[src/rtl/ofdm_tx_frame_ctrl_if.sv]
// Handshake/bus bundle between the frame-request logic, the frame scheduler and the CP buffer.
// The abort/aborted pair exists only when TX_ABORT_EN is defined.
interface ofdm_tx_frame_ctrl_if #(
   parameter int unsigned LEN_W = 8
);
   logic             start;
   logic [LEN_W-1:0] n_data_sym;
   logic             sym_rdy;
   logic             busy;
   logic             done;
   logic             sym_req;
   logic [1:0]       src_sel;
   logic             samp_en;
   logic [6:0]       samp_idx;
   logic             cp_phase;
   logic [LEN_W-1:0] sym_cnt;
   logic             underrun;
`ifdef TX_ABORT_EN
   logic             abort;
   logic             aborted;

   modport master (output start, n_data_sym, sym_rdy, abort,
                   input  busy, done, sym_req, src_sel, samp_en, samp_idx,
                          cp_phase, sym_cnt, underrun, aborted);
   modport slave  (input  start, n_data_sym, sym_rdy, abort,
                   output busy, done, sym_req, src_sel, samp_en, samp_idx,
                          cp_phase, sym_cnt, underrun, aborted);
`else
   modport master (output start, n_data_sym, sym_rdy,
                   input  busy, done, sym_req, src_sel, samp_en, samp_idx,
                          cp_phase, sym_cnt, underrun);
   modport slave  (input  start, n_data_sym, sym_rdy,
                   output busy, done, sym_req, src_sel, samp_en, samp_idx,
                          cp_phase, sym_cnt, underrun);
`endif
endinterface

[src/rtl/ofdm_tx_frame_ctrl.sv]
// OFDM TX frame scheduler: STF -> LTF -> SIG -> DATA -> gap, one sample per clk.
// Optional mid-frame abort (abort/aborted ports) enabled by defining TX_ABORT_EN.
module ofdm_tx_frame_ctrl #(
   parameter int unsigned N_FFT     = 64,
   parameter int unsigned N_CP      = 16,
   parameter int unsigned N_STF_SYM = 2,
   parameter int unsigned N_LTF_SYM = 2,
   parameter int unsigned GAP_LEN   = 8,
   parameter int unsigned LEN_W     = 8
) (
   input logic                 clk,
   input logic                 rst_n,
   ofdm_tx_frame_ctrl_if.slave bus
);
   localparam int unsigned SYM_LEN = N_FFT + N_CP;
   localparam int unsigned IDX_W   = 7;
   localparam int unsigned GAP_W   = $clog2(GAP_LEN + 1);

   typedef enum logic [2:0] {IDLE, STF, LTF, SIG, DATA, WAIT, GAP} state_t;

   state_t           state_q, state_d, tgt_q, tgt_d, adv_tgt;
   logic [IDX_W-1:0] idx_q, idx_d;
   logic [LEN_W-1:0] cnt_q, cnt_d, pend_q, pend_d, nsym_q, nsym_d, adv_cnt;
   logic [GAP_W-1:0] gap_q, gap_d;
   logic             und_q, und_d, abrt_q, abrt_d;
   logic             sym_end, adv, to_gap, req_d, done_d, en_d, abort_hit;
   logic [1:0]       src_d;
   logic             busy_q, done_q, req_q, en_q, cp_q, aborted_q;
   logic [1:0]       src_q;

`ifdef TX_ABORT_EN
   assign abort_hit = bus.abort && (state_q != IDLE) && (state_q != GAP);
   assign bus.aborted = aborted_q;
`else
   assign abort_hit = 1'b0;
`endif

   // Next-state, counters and next output values
   always_comb begin
      state_d = state_q;
      tgt_d   = tgt_q;
      idx_d   = idx_q;
      cnt_d   = cnt_q;
      pend_d  = pend_q;
      nsym_d  = nsym_q;
      gap_d   = gap_q;
      und_d   = und_q;
      abrt_d  = abrt_q;
      req_d   = 1'b0;
      adv     = 1'b0;
      adv_tgt = SIG;
      adv_cnt = '0;
      to_gap  = 1'b0;
      sym_end = (idx_q == IDX_W'(SYM_LEN - 1));

      unique case (state_q)
         IDLE: begin
            if (bus.start) begin
               state_d = STF;
               idx_d   = '0;
               cnt_d   = '0;
               nsym_d  = bus.n_data_sym;
               und_d   = 1'b0;
               abrt_d  = 1'b0;
            end
         end
         STF, LTF: begin
            if (!sym_end) begin
               idx_d = idx_q + IDX_W'(1);
            end else if (state_q == STF && cnt_q == LEN_W'(N_STF_SYM - 1)) begin
               state_d = LTF;
               idx_d   = '0;
               cnt_d   = '0;
            end else if (state_q == LTF && cnt_q == LEN_W'(N_LTF_SYM - 1)) begin
               adv = 1'b1;
            end else begin
               idx_d = '0;
               cnt_d = cnt_q + LEN_W'(1);
            end
         end
         SIG: begin
            if (!sym_end)                idx_d = idx_q + IDX_W'(1);
            else if (nsym_q == '0)       to_gap = 1'b1;
            else begin
               adv     = 1'b1;
               adv_tgt = DATA;
            end
         end
         DATA: begin
            if (!sym_end)                             idx_d = idx_q + IDX_W'(1);
            else if (cnt_q == nsym_q - LEN_W'(1))     to_gap = 1'b1;
            else begin
               adv     = 1'b1;
               adv_tgt = DATA;
               adv_cnt = cnt_q + LEN_W'(1);
            end
         end
         WAIT: begin
            if (bus.sym_rdy) begin
               state_d = tgt_q;
               idx_d   = '0;
               cnt_d   = pend_q;
               req_d   = 1'b1;
            end
         end
         GAP: begin
            if (gap_q == GAP_W'(GAP_LEN - 1)) begin
               state_d = IDLE;
               gap_d   = '0;
            end else begin
               gap_d = gap_q + GAP_W'(1);
            end
         end
         default: state_d = IDLE;
      endcase

      // Abort takes precedence over any symbol boundary decision
      if (abort_hit) begin
         adv    = 1'b0;
         to_gap = 1'b1;
         abrt_d = 1'b1;
      end

      if (adv) begin
         if (bus.sym_rdy) begin
            state_d = adv_tgt;
            idx_d   = '0;
            cnt_d   = adv_cnt;
            req_d   = 1'b1;
         end else begin
            state_d = WAIT;
            tgt_d   = adv_tgt;
            pend_d  = adv_cnt;
            und_d   = 1'b1;
         end
      end

      if (to_gap) begin
         state_d = GAP;
         idx_d   = '0;
         cnt_d   = '0;
         gap_d   = '0;
         req_d   = 1'b0;
      end

      en_d   = (state_d == STF) || (state_d == LTF) || (state_d == SIG) || (state_d == DATA);
      done_d = (state_d == GAP) && (gap_d == GAP_W'(GAP_LEN - 1));
      unique case (state_d)
         STF:       src_d = 2'd1;
         LTF:       src_d = 2'd2;
         SIG, DATA: src_d = 2'd3;
         default:   src_d = 2'd0;
      endcase
   end

   // State, counters and registered outputs
   always_ff @(posedge clk or negedge rst_n) begin
      if (!rst_n) begin
         state_q   <= IDLE;
         tgt_q     <= SIG;
         idx_q     <= '0;
         cnt_q     <= '0;
         pend_q    <= '0;
         nsym_q    <= '0;
         gap_q     <= '0;
         und_q     <= 1'b0;
         abrt_q    <= 1'b0;
         busy_q    <= 1'b0;
         done_q    <= 1'b0;
         req_q     <= 1'b0;
         en_q      <= 1'b0;
         cp_q      <= 1'b0;
         src_q     <= 2'd0;
         aborted_q <= 1'b0;
      end else begin
         state_q   <= state_d;
         tgt_q     <= tgt_d;
         idx_q     <= idx_d;
         cnt_q     <= cnt_d;
         pend_q    <= pend_d;
         nsym_q    <= nsym_d;
         gap_q     <= gap_d;
         und_q     <= und_d;
         abrt_q    <= abrt_d;
         busy_q    <= (state_d != IDLE);
         done_q    <= done_d;
         req_q     <= req_d;
         en_q      <= en_d;
         cp_q      <= en_d && (idx_d < IDX_W'(N_CP));
         src_q     <= src_d;
         aborted_q <= done_d && abrt_d;
      end
   end

   assign bus.busy     = busy_q;
   assign bus.done     = done_q;
   assign bus.sym_req  = req_q;
   assign bus.src_sel  = src_q;
   assign bus.samp_en  = en_q;
   assign bus.samp_idx = idx_q;
   assign bus.cp_phase = cp_q;
   assign bus.sym_cnt  = cnt_q;
   assign bus.underrun = und_q;
endmodule

[src/flat_wrapper.sv]
// flat-port wrapper written by rule: the top's interface ports become plain ports
module ofdm_tx_frame_ctrl_flat 
#(
   parameter int unsigned N_FFT     = 64,
   parameter int unsigned N_CP      = 16,
   parameter int unsigned N_STF_SYM = 2,
   parameter int unsigned N_LTF_SYM = 2,
   parameter int unsigned GAP_LEN   = 8,
   parameter int unsigned LEN_W     = 8
)
  (clk, rst_n, bus_start, bus_n_data_sym, bus_sym_rdy, bus_busy, bus_done, bus_sym_req, bus_src_sel, bus_samp_en, bus_samp_idx, bus_cp_phase, bus_sym_cnt, bus_underrun);
  ofdm_tx_frame_ctrl_if #(.LEN_W(LEN_W)) bus_i ();
  input logic clk;
  input logic rst_n;
  input wire logic [$bits(bus_i.start)-1:0] bus_start;
  input wire logic [$bits(bus_i.n_data_sym)-1:0] bus_n_data_sym;
  input wire logic [$bits(bus_i.sym_rdy)-1:0] bus_sym_rdy;
  output wire logic [$bits(bus_i.busy)-1:0] bus_busy;
  output wire logic [$bits(bus_i.done)-1:0] bus_done;
  output wire logic [$bits(bus_i.sym_req)-1:0] bus_sym_req;
  output wire logic [$bits(bus_i.src_sel)-1:0] bus_src_sel;
  output wire logic [$bits(bus_i.samp_en)-1:0] bus_samp_en;
  output wire logic [$bits(bus_i.samp_idx)-1:0] bus_samp_idx;
  output wire logic [$bits(bus_i.cp_phase)-1:0] bus_cp_phase;
  output wire logic [$bits(bus_i.sym_cnt)-1:0] bus_sym_cnt;
  output wire logic [$bits(bus_i.underrun)-1:0] bus_underrun;
  assign bus_i.start = bus_start;
  assign bus_i.n_data_sym = bus_n_data_sym;
  assign bus_i.sym_rdy = bus_sym_rdy;
  assign bus_busy = bus_i.busy;
  assign bus_done = bus_i.done;
  assign bus_sym_req = bus_i.sym_req;
  assign bus_src_sel = bus_i.src_sel;
  assign bus_samp_en = bus_i.samp_en;
  assign bus_samp_idx = bus_i.samp_idx;
  assign bus_cp_phase = bus_i.cp_phase;
  assign bus_sym_cnt = bus_i.sym_cnt;
  assign bus_underrun = bus_i.underrun;
  ofdm_tx_frame_ctrl #(.N_FFT(N_FFT), .N_CP(N_CP), .N_STF_SYM(N_STF_SYM), .N_LTF_SYM(N_LTF_SYM), .GAP_LEN(GAP_LEN), .LEN_W(LEN_W)) u_core (.clk(clk), .rst_n(rst_n), .bus(bus_i));
endmodule
[config.mk]
export PLATFORM = asap7
export DESIGN_NAME = ofdm_tx_frame_ctrl_flat
export DESIGN_NICKNAME = d
export VERILOG_FILES = /design/src/rtl/ofdm_tx_frame_ctrl_if.sv /design/src/rtl/ofdm_tx_frame_ctrl.sv /design/src/flat_wrapper.sv
export SDC_FILE = /design/constraint.sdc
export NUM_CORES = 1
export LEC_CHECK = 0
export BUFFER_PORTS_ARGS = -buffer_cell BUFx4_ASAP7_75t_R
export CORE_ASPECT_RATIO = 0.7
export CORE_MARGIN = 3
export CORE_UTILIZATION = 45
export CORNER = TC
export DETAILED_ROUTE_END_ITERATION = 10
export HOLD_SLACK_MARGIN = 15.0
export PLACE_DENSITY = 0.65
export SLEW_MARGIN = 20
export SYNTH_ARGS = -nofsm -noshare
export SYNTH_HDL_FRONTEND = slang
export SYNTH_SLANG_ARGS = --single-unit
[constraint.sdc]
# times in ps, capacitances in fF
create_clock -name clk -period 960 [get_ports clk]
set_input_delay 48 -clock clk [delete_from_list [all_inputs] [get_ports clk]]
set_output_delay 48 -clock clk [all_outputs]
set_load 5 [all_outputs]
# Word-level counts from Yosys, hierarchy flattened
# Cells that the tools add are included.
classes:
  magnitude_cmp: 1
  n_div: 0
  n_bitwise: 1
  n_reduce_logical: 15
  shifts: 0
  n_eq_ne: 16
  addsub: 4
  mul: 0
  mux: 62
ops:
  columns: ["cell", "count"]
  rows:
  - ["8-bit two-way mux", 11]
  - ["7-bit two-way mux", 9]
  - ["3-bit two-way mux", 12]
  - ["7-bit case mux with 4 select lines", 1]
  - ["8-bit case mux with 3 select lines", 1]
  - ["1-bit two-way mux", 20]
  - ["3-bit equality test, second input constant", 5]
  - ["3-bit case mux with 5 select lines", 1]
  - ["3-bit by 2-bit equality test with 1-bit output, second input constant", 4]
  - ["4-bit two-way mux", 3]
  - ["8-bit by 1-bit adder with 8-bit output, second input constant", 1]
  - ["4-bit by 3-bit equality test with 1-bit output, second input constant", 2]
  - ["8-bit by 1-bit equality test with 1-bit output, second input constant", 1]
  - ["8-bit equality test", 1]
  - ["8-bit zero test", 1]
  - ["8-bit by 1-bit subtractor with 8-bit output, second input constant", 1]
  - ["7-bit by 1-bit adder with 7-bit output, second input constant", 1]
  - ["7-bit equality test, second input constant", 1]
  - ["7-bit by 5-bit < comparator with 1-bit output, second input constant", 1]
  - ["3-bit by 1-bit equality test with 1-bit output, second input constant", 2]
  - ["2-bit case mux with 3 select lines", 1]
  - ["3-bit case mux with 2 select lines", 1]
  - ["2-bit OR reduction", 3]
  - ["4-bit by 1-bit adder with 4-bit output, second input constant", 1]
  - ["other kinds (8)", 14]
totals:
  reg_bits: 49
  latch_bits: 0
  mem_count: 0
  ramBits: 0
  rom_bits: 0
  output_inout_bits: 23

# Longest topological paths before layout
# Gate-level depths: netlist (run 1).
depth:
  depth_word: 13
  depth_mapped: 11
  mapped_depth_nobuf: 9

# Worst setup path before layout (run 1)
# OpenSTA, ideal clock, no wires.
synth_path:
  kind: "register -> register"
  from: "register u_core.nsym_q[2]"
  to: "register u_core.pend_q[6]"
  synth_period_minus_slack_ps: 394.6
  setup_ps: 18.8
  slack_ps: 565.4
  required_time_ps: 941.2
  n_path_buf: 3
  arrival_time_ps: 375.8
  stages_incl_launch_ff: 12
  cell_sequence: "DFFASRHQNx1 > AND3x1 > BUFx6f > XNOR2x2 > OR3x1 > AOI211x1 > AO21x1 > OR2x4 > BUFx3 > BUFx4f > NAND2x1 > OA21x2"
synth_via:
  elab_chain_cells: 6
  elab_cells_between_ends: 12
  classes_between: "add/sub (1); eq/ne (1); mux (8); reduce/logical (2)"
synth_rtl:
  columns: ["item", "line_no", "text"]
  rows:
  - ["from (decl)", "ofdm_tx_frame_ctrl.sv:23", "logic [LEN_W-1:0] cnt_q, cnt_d, pend_q, pend_d, nsym_q, nsym_d, adv_cnt;"]
  - ["from (signal assigned)", "ofdm_tx_frame_ctrl.sv:181", "nsym_q <= nsym_d;"]
  - ["8-bit by 1-bit subtractor with 8-bit output", "ofdm_tx_frame_ctrl.sv:91", "else if (cnt_q == nsym_q - LEN_W'(1)) to_gap = 1'b1;"]
  - ["8-bit equality test", "ofdm_tx_frame_ctrl.sv:91", null]
  - ["1-bit two-way mux", "ofdm_tx_frame_ctrl.sv:91", null]
  - ["1-bit two-way mux", "ofdm_tx_frame_ctrl.sv:90", "if (!sym_end) idx_d = idx_q + IDX_W'(1);"]
  - ["1-bit case mux with 3 select lines", "ofdm_tx_frame_ctrl.sv:56", "unique case (state_q)"]
  - ["2-bit AND reduction (no source line)", null, null]
  - ["to (signal assigned)", "ofdm_tx_frame_ctrl.sv:180", "pend_q <= pend_d;"]
  - ["to (decl)", "ofdm_tx_frame_ctrl.sv:23", null]
# Parallel ways exist; a longest one is shown, timed or not.
# A chain may end at the register's enable or synchronous reset.

# Worst setup path in the final report (run 1)
layout_path:
  from: "register u_core.state_q[2]"
  to: "register u_core.idx_q[3] (netlist: u_core.bus.samp_idx[3])"
layout_via:
  elab_chain_cells: 9
  elab_cells_between_ends: 22
  classes_between: "eq/ne (5); mux (12); reduce/logical (5)"
layout_rtl:
  columns: ["item", "line_no", "text"]
  rows:
  - ["from (decl)", "ofdm_tx_frame_ctrl.sv:21", "state_t state_q, state_d, tgt_q, tgt_d, adv_tgt;"]
  - ["from (signal assigned)", "ofdm_tx_frame_ctrl.sv:176", "state_q <= state_d;"]
  - ["3-bit by 2-bit equality test with 1-bit output", "ofdm_tx_frame_ctrl.sv:56, ofdm_tx_frame_ctrl.sv:74", null]
  - ["1-bit logical AND", "ofdm_tx_frame_ctrl.sv:74", "end else if (state_q == LTF && cnt_q == LEN_W'(N_LTF_SYM - 1)) begin"]
  - ["7-bit two-way mux", "ofdm_tx_frame_ctrl.sv:74", null]
  - ["7-bit two-way mux", "ofdm_tx_frame_ctrl.sv:70", "end else if (state_q == STF && cnt_q == LEN_W'(N_STF_SYM - 1)) begin"]
  - ["7-bit two-way mux", "ofdm_tx_frame_ctrl.sv:68", "if (!sym_end) begin"]
  - ["7-bit case mux with 4 select lines", "ofdm_tx_frame_ctrl.sv:56", null]
  - ["7-bit two-way mux", "ofdm_tx_frame_ctrl.sv:125", "if (bus.sym_rdy) begin"]
  - ["7-bit two-way mux", "ofdm_tx_frame_ctrl.sv:124", "if (adv) begin"]
  - ["7-bit two-way mux *", "ofdm_tx_frame_ctrl.sv:138", "if (to_gap) begin"]
  - ["via u_core.idx_d[3]", "ofdm_tx_frame_ctrl.sv:22", "logic [IDX_W-1:0] idx_q, idx_d;"]
  - ["to (signal assigned)", "ofdm_tx_frame_ctrl.sv:178", "idx_q <= idx_d;"]
  - ["to (decl)", "ofdm_tx_frame_ctrl.sv:22", null]
# Mark *: on every way through the listed nets, which the timed path passes. The rest lies on a longest branch.

==> summary.txt, run 1 <==
Count of synthesis-stage warnings from yosys = 1
CP max stage delay = 124 ps
Count of cells resized by post-cts repair = 0
Pin count of the biggest net entering global routing = 49
Number of fill cells in the layout = 560
Headroom to the max-slew limit = 0.523
Total power after layout = 0.0831 mW
Cell seen most often among critical-path stages = NOR2x1
Final routed DRC violation total = 0
Number of pins exceeding their max-slew limit in the final report = 0
Sequential element share of the synthesized area = 0.365
Cell Pwr Density = 1470 nW/um^2
Cts hold-fix bufs = 6
Data required time at the worst endpoint = 1012 ps
Combined area of all synthesized cells = 49.9 sq um
Cell chain of the critical path = INVx1 -> OR3x1 -> OR2x2 -> AND2x2 -> AO21x1 -> NOR2x1 -> NOR2x1 -> OA211x2
Iter 0 DRT Violations = 77
TritonCTS clock tree = done
Clk pin slew, worst setup/hold paths = 26 ps
Outcome = complete, no violations
Synth Area per Inst = 0.134 sq um
Die height = 14.8 um
RSZ-0062 raised after global routing = no
Most used DFF post-synth = DFFASRHQNx1
Maximum vdd drop = 0.000929 V
Share of layout cells above drive strength 1 = 0.303
Routed via count = 3755
Minimum setup slack after placement = 469 ps
Area of the placeable core = 105 sq um
Post-Syn Instances = 373
Placement row count = 31
Number of buffers on the longest clock path = 2
Clock net sink count = 48
CTS H-Tree Depth = 2
Number of maximum-capacitance constraint violations = 0
Top-Level Pins = 35
Initial cell density of the core = 0.476
Setup Viol. Count Final = 0
Arrival @ worst endpoint = 562 ps
Overall global routing resource usage = 0.0479
Number of buffers inserted by post-CTS setup repair = 0
Worst hold slack = 22.0 ps
Overall die area = 275 sq um
Routed WL per cell = 2.18 um
Crit path buffers/inverters = 1
Achievable Freq = 1960 MHz
P&R area growth vs syn = 13.1%
CP max-delay cell = DFFASRHQNx1
Smallest setup slack after layout = 450 ps
Chip Width = 18.6 um
Async set or reset register ratio after synthesis = 1.00
Antenna cells = 0
Detailed Route WL = 1110 um
Class of the most critical hold timing path = in2async
Hold violation total from the final report = 0
Residual overflow from global routing = 0
Number of routed nets with antenna violations = 0
First-pass detailed-route iteration total = 4
Number of distinct standard cells referenced by the synthesized netlist = 44
Worst Path Max Fanout = 19
Share of the cycle needed by the critical path after routing = 0.531
Dominant delay contributor by cell family on the critical path = simple AND/OR/NAND/NOR gates
Final HPWL DP = 840 um
Root buffer selected by CTS = BUFx4
Total clock buffers created by CTS = 5
Net count, final = 457
CP Launch Type = register
Wire length of the first global-routing pass = 1690 um
Maximum clock skew at final layout = 3.94 ps
Worst-Skew Late Latency = 58 ps
Total negative setup slack = 0 ps
Leading cell types in the layout, fill and taps excluded = 48 x DFFASRHQNx1, 48 x TIEHIx1, 42 x INVx1
Vias in the first global route = 3164
Count of state elements after synthesis = 48
Number of vias per cell after detailed routing = 7.41
Final critical path time including I/O delays and setup = 510 ps
Kind of capture point of the worst setup path = register
Routability Congestion = 0.597
Pleak = 49.5 nW
Worst-margin pin slew = 153 ps
Crit Path Category = reg2reg
Number of I/O port buffers = 34
==> registers in the layout (all words and copies together), names as in the netlist <==
register,count
u_core.bus.busy,1
u_core.bus.src_sel,2
u_core.state_q,3
u_core.bus.underrun,1
u_core.bus.cp_phase,1
u_core.bus.done,1
u_core.bus.samp_idx,7
u_core.tgt_q,2
u_core.bus.samp_en,1
u_core.pend_q,8
u_core.gap_q,4
u_core.nsym_q,8
u_core.bus.sym_req,1
u_core.bus.sym_cnt,8
==> cell families after synthesis <==
group	share of synthesized area
AOI/OAI and AO/OA	0.257
other	0.000876
xor gates and xnor gates	0.0552
DFF	0.365
and+or+nand+nor	0.241
buffers and inverters	0.0812
==> synthesized netlist by cell type, types with 2 or more instances <==
library cell	instances	area share
AND4x1	4	0.0082
AO22x1	2	0.0053
NAND3x1	3	0.0096
NOR3x1	4	0.013
OAI21x1	12	0.028
AND5x1	2	0.0047
OR3x1	24	0.042
AO32x1	6	0.014
AND3x1	15	0.026
NOR2x1	20	0.035
OR5x1	2	0.0047
AND2x2	15	0.026
NAND2x1	21	0.037
OA21x2	19	0.039
XOR2x2	4	0.013
BUFx2	11	0.016
INVx1	42	0.037
AO21x1	37	0.065
BUFx3	6	0.011
OA22x2	6	0.018
INVx2	2	0.0023
OAI22x1	7	0.020
BUFx6f	4	0.012
OA211x2	14	0.033
DFFASRHQNx1	48	0.36
AO21x2	2	0.0041
XNOR2x2	11	0.035
OR2x2	6	0.011
AOI211x1	2	0.0070
OR4x1	4	0.0082
AOI21x1	5	0.012
==> area by class of cell <==
class / instances / area (sq um) / area share
Timing Repair Buffer: 40 / 3.91 / 0.0692
Clock buffer: 7 / 0.787 / 0.0139
Sequential cell: 48 / 18.2 / 0.322
Tap cell: 62 / 1.81 / 0.0320
Tie cell: 48 / 2.10 / 0.0372
Multi-Input combinational cell: 257 / 27.6 / 0.489
Inverter: 45 / 2.03 / 0.0359
==> worst paths after layout <==
check | from | cells past startpoint | to | slack, ps
setup / recovery | u_core.state_q[2]$_DFF_PN0_ | 8 | u_core.bus.samp_idx[3]$_DFF_PN0_ | 450
hold / removal | rst_n | 2 | u_core.nsym_q[0]$_DFFE_PN0P_ | 22
setup reg to reg | u_core.state_q[2]$_DFF_PN0_ | 8 | u_core.bus.samp_idx[3]$_DFF_PN0_ | 450
hold reg to reg | u_core.bus.underrun$_DFF_PN0_ | 1 | u_core.bus.underrun$_DFF_PN0_ | 56
max in group asynchronous | rst_n | 2 | u_core.tgt_q[1]$_DFFE_PN1P_ | 867
min in group clk | bus_n_data_sym[3] | 3 | u_core.nsym_q[3]$_DFFE_PN0P_ | 30
==> metal layers <==
layer,wire length [um],global-route usage,vias to the layer above
M4,123,0.0160,37
M6,0,0,0
M1,-,-,1386
M2,467,0.122,2081
M7,0,0,-
M5,39,0.0110,4
M3,474,0.0837,247
==> where the power goes <==
part	total, mW	switching, mW	leakage [nW]	internal, mW
clock	0.0330	0.0181	0.972	0.0149
sequential	0.0411	0.000420	8.10	0.0407
combinational	0.00898	0.00494	40.5	0.00399
total	0.0831	0.0235	49.5	0.0596
==> stage by stage <==
| step | cells | area [sq um] | util |
|---|---|---|---|
| 2_1_floorplan | 420 | 52.0 | - |
| 3_3_place_gp | 494 | 55.2 | 0.527 |
| 3_5_place_dp | 494 | 55.2 | 0.527 |
| 4_1_cts | 507 | 56.4 | 0.538 |
| 5_1_grt | 507 | 56.4 | 0.538 |
| 6_report | 507 | 56.4 | 0.538 |
Note: power is estimated with default switching activity, not from simulation.
==> inputs of run 2 (changes only) <==
PLACE_DENSITY = 0.67   (was 0.65)
clock period = 410 ps   (was 960 ps; I/O delays follow)
==> run 2 against run 1 <==
Compared with the run above: non-clock buffer count up 40; sequential cell count is the same; via count increased by 4.0%; sequential share of layout area shrank 1.8 points; die area unchanged; total power up 140%; clock power grew 140%; final area is 6.1% higher; maximum frequency rose by 27%; core utilization grew 3.3 points; wire length up 6.2%; global-route usage increased by 0.30 points.
==> summary.txt, run 2 (synthesis results as in run 1) <==
Chip Width = 18.6 um (unchanged)
Overall die area = 275 sq um (unchanged)
CP max stage delay = 72 ps (-52 ps)
Fraction of power spent switching nets = 0.291 (+0.00862)
Number of maximum-capacitance constraint violations = 0 (unchanged)
Smallest setup slack after layout = 10.3 ps (-440 ps)
CP Launch Type = register
Arrival @ worst endpoint = 443 ps (-119 ps)
Area of the placeable core = 105 sq um (unchanged)
Number of routed nets with antenna violations = 0 (unchanged)
Part of the total power dissipated in combinational logic = 0.116 (+0.008)
TritonCTS clock tree = done
Internal power of the cells = 0.142 mW (+140%)
Sink of the worst hold path = u_core.nsym_q[5]$_DFFE_PN0P_
Setup Viol. Count Final = 0 (unchanged)
Total clock buffers created by CTS = 5 (unchanged)
Part of the power in registers = 0.481 (-0.014)
M3 wire length = 515 um (+8.6%)
Maximum clock skew at final layout = 4.18 ps (+0.238 ps)
Min-delay src = bus_n_data_sym[5]
Cell Pwr Density = 3350 nW/um^2 (+130%)
Root buffer selected by CTS = BUFx4
Number of pins exceeding their max-slew limit in the final report = 0 (unchanged)
Achievable Freq = 2500 MHz (+27%)
Pin count of the biggest net entering global routing = 48 (-2.0%)
Cell chain of the critical path = OR4x1 -> OR3x2 -> AO21x1 -> AOI21x1 -> OAI21x1 -> BUFx3 -> OA221x2 -> NOR3x1 -> OA21x2
Wire length of the first global-routing pass = 1800 um (+6.0%)
Net count, final = 497 (+8.8%)
Worst hold path stage count = 4
Total negative setup slack = 0 ps (unchanged)
Crit Path Category = reg2reg
Outcome = complete, no violations
Data required time at the worst endpoint = 453 ps (-559 ps)
Pleak = 56.2 nW (+13%)
Sw power = 0.0583 mW (+150%)
Number of buffers on the longest clock path = 2 (unchanged)
P&R area growth vs syn = 20.0%
Routability Congestion = 0.596 (-0.15%)
Residual overflow from global routing = 0 (unchanged)
Iter 0 DRT Violations = 75 (-2.6%)
Detailed Route WL = 1170 um (+6.2%)
Worst-margin pin slew = 207 ps (+54.7 ps)
CP max-delay cell = DFFASRHQNx1
Maximum vdd drop = 0.00122 V (+31%)
Share of the cycle needed by the critical path after routing = 0.975 (+0.444)
Worst reg2reg endpoint = u_core.bus.cp_phase$_DFF_PN0_
Routed length on M4 = 132 um (+7.3%)
Worst hold slack = 19.1 ps (-2.89 ps)
Worst setup slack for register-to-register paths = 10 ps (-440 ps)
Routed via count = 3906 (+4.0%)
CTS H-Tree Depth = 2 (unchanged)
Final routed DRC violation total = 0 (unchanged)
Share of layout cells above drive strength 1 = 0.368 (+0.0649)
Clk pin slew, worst setup/hold paths = 29 ps (+2 ps)
Die height = 14.8 um (unchanged)
Top-Level Pins = 35 (unchanged)
Hold violation total from the final report = 0 (unchanged)
Headroom to the max-slew limit = 0.352 (-0.171)
First-pass detailed-route iteration total = 4 (unchanged)
Placement row count = 31 (unchanged)
Class of the most critical hold timing path = in2reg
Number of vias per cell after detailed routing = 7.13 (-3.8%)
Clock group share of total power = 0.404 (+0.007)
Leading cell types in the layout, fill and taps excluded = 48 x DFFASRHQNx1, 48 x TIEHIx1, 42 x INVx1
Vias in the first global route = 3395 (+7.3%)
Number of cells after detailed placement = 520 (+5.3%)
Critical R2R Launch = u_core.bus.samp_idx[1]$_DFF_PN0_
RSZ-0062 raised after global routing = no
Number of I/O port buffers = 34 (unchanged)
Clock net sink count = 48 (unchanged)
Overall global routing resource usage = 0.0509 (+0.00305)
Antenna cells = 0 (unchanged)
Final critical path time including I/O delays and setup = 400 ps (-110 ps)
M2 Wirelength = 492 um (+5.4%)
Final cell count without fillers = 548 (+8.1%)
Kind of capture point of the worst setup path = register
Initial cell density of the core = 0.476 (unchanged)
Minimum setup slack after placement = 8.70 ps (-460 ps)
Routed WL per cell = 2.14 um (-1.8%)
Worst Path Max Fanout = 8 (-11)
Final HPWL DP = 891 um (+6.1%)
Worst-Skew Late Latency = 59 ps (about the same)
Depth of the worst register-to-register path = 9 (+1)
-- run 2: per-stage QoR --
step / power, mW / utilization / instance area [sq um]
4_1_cts: 0.202 / 0.570 / 59.7
2_1_floorplan: 0.112 / - / 52.0
3_3_place_gp: 0.119 / 0.548 / 57.5
6_report: 0.200 / 0.571 / 59.9
5_1_grt: 0.207 / 0.571 / 59.9
3_5_place_dp: 0.119 / 0.548 / 57.5
-- run 2: power groups by stage --
stage               clock network, mW  registers (mW)  logic [mW]
detailed placement                  0          0.0994      0.0199
finish                         0.0808          0.0962      0.0232
floorplan                           0          0.0993      0.0131
CTS                            0.0823          0.0963      0.0231
global route                   0.0862          0.0963      0.0247
global placement                    0          0.0993      0.0199
-- run 2: worst max-delay path by stage --
| stage | from | to | slack, ps | cells after the start |
|---|---|---|---|---|
| floorplan | u_core.nsym_q[2]$_DFFE_PN0P_ | u_core.pend_q[6]$_DFFE_PN0P_ | 15 | 11 |
| global placement | u_core.nsym_q[2]$_DFFE_PN0P_ | u_core.bus.sym_cnt[4]$_DFF_PN0_ | 11 | 9 |
| detailed placement | u_core.nsym_q[2]$_DFFE_PN0P_ | u_core.bus.sym_cnt[4]$_DFF_PN0_ | 9 | 9 |
| CTS | u_core.nsym_q[2]$_DFFE_PN0P_ | u_core.bus.sym_cnt[4]$_DFF_PN0_ | 5 | 9 |
| global route | u_core.nsym_q[2]$_DFFE_PN0P_ | u_core.bus.sym_cnt[3]$_DFF_PN0_ | 1 | 9 |
| finish | u_core.bus.samp_idx[1]$_DFF_PN0_ | u_core.bus.cp_phase$_DFF_PN0_ | 10 | 9 |
-- run 2: what timing repair did --
| action | in CTS | in global routing |
|---|---|---|
| setup buffers | 0 | 1 |
| resized for setup | 0 | 3 |
| hold endpoints to repair | 57 | 0 |
| hold buffers | 19 | 0 |
| setup endpoints to repair | 0 | 9 |
-- run 2: area by class of cell --
cell class                      count  area (sq um)
Inverter                           45          2.03
Timing Repair Buffer               80          7.22
Tie cell                           48          2.10
Multi-Input combinational cell    257          27.7
Tap cell                           62          1.81
Sequential cell                    48          18.2
Clock inverter                      1        0.0729
Clock buffer                        7         0.787
Fill cell                         575          45.0
-- run 2: critical path: cells and delay by family (launching register included) --
kind	cells	cell delay [ps]
AO/OA/AOI/OAI	5	139
flip-flops	1	72
AND/OR/NAND/NOR	3	137
buffers and inverters	1	32
-- run 2: routing by layer --
layer  track usage  part of all wire
M7               0                 0
M4          0.0148              0.11
M2           0.132              0.42
M3          0.0906              0.44
M5         0.00939             0.027
M6               0                 0
